$ cat src/rtl/bbcpu_uart_pkg.sv
// rtl/bbcpu_uart_pkg.sv - shared UART state encoding and frame constants
package bbcpu_uart_pkg;

  typedef enum logic [1:0] {
    ST_IDLE  = 2'd0,
    ST_START = 2'd1,
    ST_DATA  = 2'd2,
    ST_STOP  = 2'd3
  } uart_state_e;

  localparam logic START_BIT = 1'b0;
  localparam logic STOP_BIT  = 1'b1;

endpackage

$ cat src/rtl/uart_rx_fifo.sv
// rtl/uart_rx_fifo.sv - receive byte FIFO with wrap-bit pointers
module uart_rx_fifo #(
  parameter int WIDTH = 8,
  parameter int DEPTH = 4
) (
  input  logic             clk,
  input  logic             rst_n,
  input  logic             push,
  input  logic [WIDTH-1:0] push_data,
  input  logic             pop,
  output logic [WIDTH-1:0] pop_data,
  output logic             full,
  output logic             empty
);

  localparam int AW = $clog2(DEPTH);

  logic [AW:0]      wr_ptr;
  logic [AW:0]      rd_ptr;
  logic [WIDTH-1:0] mem [DEPTH];
  logic             do_push;
  logic             do_pop;

  assign empty = (wr_ptr == rd_ptr);
  assign full  = (wr_ptr[AW] != rd_ptr[AW]) && (wr_ptr[AW-1:0] == rd_ptr[AW-1:0]);

  // A pop in the same cycle frees the slot, so a push into a full FIFO still lands.
  assign do_pop  = pop && !empty;
  assign do_push = push && (!full || do_pop);

  // Head byte reads as zero while empty so the output is defined after reset.
  assign pop_data = empty ? '0 : mem[rd_ptr[AW-1:0]];

  // Pointer advance; the extra MSB distinguishes full from empty.
  always_ff @(posedge clk or negedge rst_n) begin
    if (!rst_n) begin
      wr_ptr <= '0;
      rd_ptr <= '0;
    end else begin
      if (do_push) wr_ptr <= wr_ptr + 1'b1;
      if (do_pop)  rd_ptr <= rd_ptr + 1'b1;
    end
  end

  // Storage write; contents need no reset because empty gates the read.
  always_ff @(posedge clk) begin
    if (do_push) mem[wr_ptr[AW-1:0]] <= push_data;
  end

endmodule

$ cat src/rtl/uart_rx_buffer.sv
// rtl/uart_rx_buffer.sv - UART receiver with line synchronizer and receive FIFO
module uart_rx_buffer
  import bbcpu_uart_pkg::*;
#(
  parameter int WIDTH        = 8,
  parameter int CLKS_PER_BIT = 2,
  parameter int DEPTH        = 4
) (
  input  logic             clk,
  input  logic             rst_n,
  input  logic             uart_rx_line,
  output logic [WIDTH-1:0] rx_data,
  output logic             rx_valid,
  input  logic             rx_ready,
  output logic             frame_err,
  output logic             overrun,
  output logic             busy
);

  localparam int TW = $clog2(CLKS_PER_BIT + 1);
  localparam int IW = (WIDTH > 1) ? $clog2(WIDTH) : 1;
  localparam logic [TW-1:0] FULL_BIT = TW'(CLKS_PER_BIT);
  localparam logic [TW-1:0] HALF_BIT = TW'(CLKS_PER_BIT / 2);
  localparam logic [IW-1:0] LAST_IDX = IW'(WIDTH - 1);

  uart_state_e      state;
  logic [TW-1:0]    bit_timer;
  logic [IW-1:0]    bit_idx;
  logic [WIDTH-1:0] shift_reg;
  logic             wait_high;
  logic             sync_q1;
  logic             line_sync;
  logic             timer_done;
  logic             push_req;
  logic             fifo_full;
  logic             fifo_empty;
  logic             rx_pop;

  assign timer_done = (bit_timer == TW'(1));
  assign push_req   = (state == ST_STOP) && timer_done && (line_sync == STOP_BIT);
  assign rx_valid   = !fifo_empty;
  assign rx_pop     = rx_valid && rx_ready;

  // Two-flop synchronizer; idles high so reset never looks like a start bit.
  always_ff @(posedge clk or negedge rst_n) begin
    if (!rst_n) begin
      sync_q1   <= 1'b1;
      line_sync <= 1'b1;
    end else begin
      sync_q1   <= uart_rx_line;
      line_sync <= sync_q1;
    end
  end

  // Receive FSM: mid-bit sampling, frame checking and busy/frame_err generation.
  always_ff @(posedge clk or negedge rst_n) begin
    if (!rst_n) begin
      state     <= ST_IDLE;
      bit_timer <= '0;
      bit_idx   <= '0;
      shift_reg <= '0;
      wait_high <= 1'b0;
      busy      <= 1'b0;
      frame_err <= 1'b0;
    end else begin
      frame_err <= 1'b0;
      case (state)
        ST_IDLE: begin
          if (wait_high) begin
            if (line_sync == STOP_BIT) begin
              wait_high <= 1'b0;
              busy      <= 1'b0;
            end
          end else if (line_sync == START_BIT) begin
            state     <= ST_START;
            bit_timer <= HALF_BIT;
            busy      <= 1'b1;
          end
        end
        ST_START: begin
          if (timer_done) begin
            if (line_sync == START_BIT) begin
              state     <= ST_DATA;
              bit_timer <= FULL_BIT;
              bit_idx   <= '0;
            end else begin
              state     <= ST_IDLE;
              bit_timer <= '0;
              busy      <= 1'b0;
            end
          end else begin
            bit_timer <= bit_timer - TW'(1);
          end
        end
        ST_DATA: begin
          if (timer_done) begin
            shift_reg[bit_idx] <= line_sync;
            bit_timer          <= FULL_BIT;
            if (bit_idx == LAST_IDX) begin
              state   <= ST_STOP;
              bit_idx <= '0;
            end else begin
              bit_idx <= bit_idx + IW'(1);
            end
          end else begin
            bit_timer <= bit_timer - TW'(1);
          end
        end
        ST_STOP: begin
          if (timer_done) begin
            state     <= ST_IDLE;
            bit_timer <= '0;
            if (line_sync == STOP_BIT) begin
              busy <= 1'b0;
            end else begin
              frame_err <= 1'b1;
              wait_high <= 1'b1;
            end
          end else begin
            bit_timer <= bit_timer - TW'(1);
          end
        end
        default: begin
          state     <= ST_IDLE;
          bit_timer <= '0;
          busy      <= 1'b0;
        end
      endcase
    end
  end

  // Overrun pulses only when the byte is really dropped (no pop freeing space).
  always_ff @(posedge clk or negedge rst_n) begin
    if (!rst_n) begin
      overrun <= 1'b0;
    end else begin
      overrun <= push_req && fifo_full && !rx_pop;
    end
  end

  uart_rx_fifo #(
    .WIDTH (WIDTH),
    .DEPTH (DEPTH)
  ) u_fifo (
    .clk       (clk),
    .rst_n     (rst_n),
    .push      (push_req),
    .push_data (shift_reg),
    .pop       (rx_pop),
    .pop_data  (rx_data),
    .full      (fifo_full),
    .empty     (fifo_empty)
  );

endmodule
$ cat config.mk
export PLATFORM = asap7
export DESIGN_NAME = uart_rx_buffer
export DESIGN_NICKNAME = d
export VERILOG_FILES = /design/src/rtl/bbcpu_uart_pkg.sv /design/src/rtl/uart_rx_fifo.sv /design/src/rtl/uart_rx_buffer.sv
export SDC_FILE = /design/constraint.sdc
export NUM_CORES = 1
export LEC_CHECK = 0
export ABC_AREA = 1
export CAP_MARGIN = 20
export CORE_MARGIN = 1
export CORE_UTILIZATION = 40
export CORNER = TC
export CTS_CLUSTER_SIZE = 10
export DETAILED_ROUTE_END_ITERATION = 6
export DONT_BUFFER_PORTS = 1
export PLACE_DENSITY_LB_ADDON = 0.12
export RECOVER_POWER = 50
export SYNTH_ARGS = -nofsm -noshare
export SYNTH_HDL_FRONTEND = slang
export SYNTH_SLANG_ARGS = --single-unit
$ cat constraint.sdc
# times in ps, capacitances in fF
create_clock -name clk -period 250 [get_ports clk]
set_input_delay 50 -clock clk [delete_from_list [all_inputs] [get_ports clk]]
set_output_delay 50 -clock clk [all_outputs]
set_load 5 [all_outputs]
==> impl_metrics.py <==
metrics = {
    "run_status": {
        "status": "complete, but fails checks",
        "violations": "negative setup slack",
    },
    "sta": {
        "fmax_mhz": 3226,
        "layout_setup_ws_ps": -60.01,
        "slew_headroom_pct": 59.85,
        "whs_ps": 2.302,
        "worst_clock_skew_ps": 4.210,
        "rsz0062_at_grt": "yes",
        "tightest_slew_ps": 128.5,
        "hold_violations": 0,
        "setup_violations": 41,
        "fin_crit_ps": 310.0,
        "post-route-period-util_pct": 124.0,
        "finalMaxSlewViolations": 0,
    },
    "place": {
        "io_buffers": 0,
        "gp_congestion": 0.5037,
        "dp.final_hpwl_um": 696.8,
        "dpl_cell_area_um2": 59.03,
    },
    "cts": {
        "htree_levels": 3,
        "clk_latency_ps": 63,
        "numCtsBuffers": 9,
        "clockBufferDepth": 2,
        "cts_tree": "done",
        "cts_sinks": 59,
        "clockRootBuffer": "BUFx4",
        "clkTransAtPathRegs_ps": 22,
    },
    "routing": {
        "first_pass_iters": 3,
        "route.vias.total": 3226,
        "viasPerCell": 5.823,
        "avgRoutedWirePerCell_um": 1.760,
        "postRouteAntennaNets": 0,
        "drc": 0,
        "drt_first_iter_violations": 48,
        "wl_m4_um": 36,
        "wl_m2_um": 419,
        "wl_m3_um": 497,
        "wl_um": 975,
    },
    "setup_path": {
        "critPathMaxFanout": 9,
        "critPathMaxStageDelay_ps": 62,
        "crit_type": "flop to output port",
        "crit_required_ps": 200,
        "crit_path_start_kind": "flop",
        "cp.arrival_ps": 260,
        "cp-end-kind": "output port",
        "crit_chain": "BUFx6f -> NOR2x1 -> AO22x1 -> OA21x2",
        "cp_slowest_cell": "DFFASRHQNx1",
    },
    "layout": {
        "syn2layout_area_growth_pct": 20.79,
        "multi_input_area_um2": 32.05,
        "layout.area.seq_um2": 19.57,
        "largest_reg_flops": 32,
        "antenna_cells": 0,
        "drive_above_1_share_pct": 40.81,
        "postLayoutCellArea_um2": 66.34,
        "nets": 467,
        "filler_cell_count": 700,
    },
    "yosys": {
        "synth_comb_area_leader": "simple AND/OR/NAND/NOR gates",
        "netlist_instances": 386,
        "synthFlopType": "DFFHQNx1",
        "syn_area_um2": 54.92,
        "synth_fa_ha_area_share_pct": 0,
        "synth.avg_cell_area_um2": 0.1423,
        "synthXorXnorAreaFrac_pct": 3.318,
        "ys_seq_area_share_pct": 35.63,
        "synth_compound_area_share_pct": 19.27,
        "synthDistinctLibCells": 31,
        "async_flop_share_pct": 45.76,
        "ys_ff_latch": 59,
        "synth_warnings": 1,
        "synth_simple_gate_area_share_pct": 30.05,
    },
    "global_routing": {
        "grt_pass1_vias": 3047,
        "grt_pass1_wl_um": 1563,
        "grtUsageTotal_pct": 6.655,
        "grt_max_degree": 28,
        "overflow": 0,
    },
    "power": {
        "p_leak_nw": 54.90,
        "powerDensity_nw_per_um2": 23610,
        "ir_worst_vdd_uv": 9586,
    },
    "die": {
        "die-area_um2": 188.2,
        "initial_core_util_pct": 40.56,
        "std_cell_rows": 43,
        "design.core.area_um2": 135.4,
        "io_pins": 16,
        "die_w_um": 13.72,
        "die_h_um": 13.72,
    },
    "min_path": {
        "min_path_type": "primary input to asynchronous set/reset pin",
    },
    "flow_run": {
        "max_cap_violations": 0,
    },
}
-- area by class of cell --
class / count / share of cell area (%)
Clock inverter: 4 / 0.3956
Sequential cell: 59 / 29.49
Multi-Input combinational cell: 239 / 48.31
Inverter: 68 / 4.791
Tie cell: 27 / 1.780
Timing Repair Buffer: 59 / 8.989
Clock buffer: 12 / 2.462
Tap cell: 86 / 3.780
-- routing by layer --
metal / global-route usage (%) / vias up / share of wire [%]
M1: - / 1324 / -
M2: 15.15 / 1818 / 43
M3: 13.25 / 64 / 51
M4: 1.707 / 20 / 3.7
M5: 2.346 / 0 / 2.2
M6: 0 / 0 / 0
M7: 0 / - / 0
-- cells in the mapped netlist (2+ instances only) --
cell	n	area, um2
XOR2x2	7	1.123
INVx2	12	0.6998
NOR2x1	11	0.9623
OA21x2	26	2.654
AO22x1	8	1.050
BUFx12f	7	1.837
XOR2x1	2	0.3499
BUFx4f	2	0.2333
AND3x1	4	0.3499
AOI21x1	3	0.3499
DFFHQNx1	32	9.331
BUFx6f	5	0.7290
DFFASRHQNx1	27	10.24
BUFx2	5	0.3645
NOR2x2	7	1.021
XNOR2x1	2	0.3499
NAND2x1	37	3.237
OR3x1	3	0.2624
INVx1	56	2.449
OAI21x1	45	5.249
AO21x1	8	0.6998
NAND2x2	34	4.957
AND2x2	3	0.2624
NAND3x1	33	5.293
-- layout by cell type (no fill, tap or decap), types with 3 or more instances in the layout --
master | synthesis | layout
BUFx2 | 5 | 6
AND3x1 | 4 | 4
NAND2x2 | 34 | 37
DFFASRHQNx1 | 27 | 27
INVx3 | 0 | 3
NOR2x2 | 7 | 9
OA21x2 | 26 | 26
INVx1 | 56 | 55
NAND3x1 | 33 | 12
NAND2x1 | 37 | 35
AO21x1 | 8 | 8
OAI21x1 | 45 | 45
XOR2x2 | 7 | 7
BUFx3 | 1 | 41
BUFx4 | 0 | 9
AO22x1 | 8 | 8
INVx2 | 12 | 14
DFFHQNx1 | 32 | 32
AOI21x1 | 3 | 3
NAND3x2 | 0 | 21
NOR2x1 | 11 | 9
TIEHIx1 | 1 | 27
BUFx6f | 5 | 9
OR3x1 | 3 | 3
AND2x2 | 3 | 3
-- per-stage QoR --
| stage | total power, W | util [%] | instances | TNS [ps] | setup WS, ps |
|---|---|---|---|---|---|
| after detailed placement | 0.001219 | 43.59 | 515 | -5.306 | -1.296 |
| final | 0.001566 | 48.99 | 554 | -1306 | -60.01 |
| after floorplan | 0.001109 | - | 412 | -29.18 | -3.648 |
| after CTS | 0.001507 | 45.84 | 542 | -1150 | -65.86 |
| after global placement | 0.001216 | 43.59 | 515 | 0 | 1.590 |
| after global routing | 0.001631 | 48.99 | 554 | -1754 | -71.37 |
-- worst max-delay path: cells and delay by family (launching register included) --
kind	cells	cell delay, ps
AO/OA/AOI/OAI	2	72
flip-flops	1	62
buffers and inverters	1	25
AND/OR/NAND/NOR	1	36
-- path summary, 6_finish.rpt --
kind / startpoint / end / slack [ps] / depth (start not counted)
worst max-delay path: u_fifo.rd_ptr[0] / rx_data[0] / -60 / 4
worst min-delay path: rst_n / u_fifo.rd_ptr[2] / 2 / 1
worst max register to register: u_fifo.rd_ptr[1] / u_fifo.mem[3][2] / -34 / 9
worst min register to register: sync_q1 / line_sync / 46 / 1
max in group asynchronous: rst_n / sync_q1 / 185 / 1
min in group clk: rx_ready / u_fifo.rd_ptr[2] / 5 / 3
-- where the power goes --
part,internal [W],switching [W]
Combinational,0.000368,0.000571
Sequential,0.000347,0.0000395
Clock,0.000130,0.000111
Total,0.000846,0.000721
-- cell families (layout without fill, tap and decap cells) --
kind of cell,Yosys count,after routing
other,1,27
DFF,59,59
buffers and inverters,88,143
xor gates and xnor gates,11,11
AOI/OAI and AO/OA,94,94
and+or+nand+nor,133,134
-- what timing repair did --
item / in CTS / in global routing
setup buffers: 5 / 10
endpoints found under the setup margin: 10 / 53
hold endpoints to repair: 31 / 1
gates resized for setup: 7 / 35
hold buffers: 4 / 1
cloned: 2 / 2
pin swaps: 3 / 9
No activity file was read; power rests on OpenSTA's default activity.
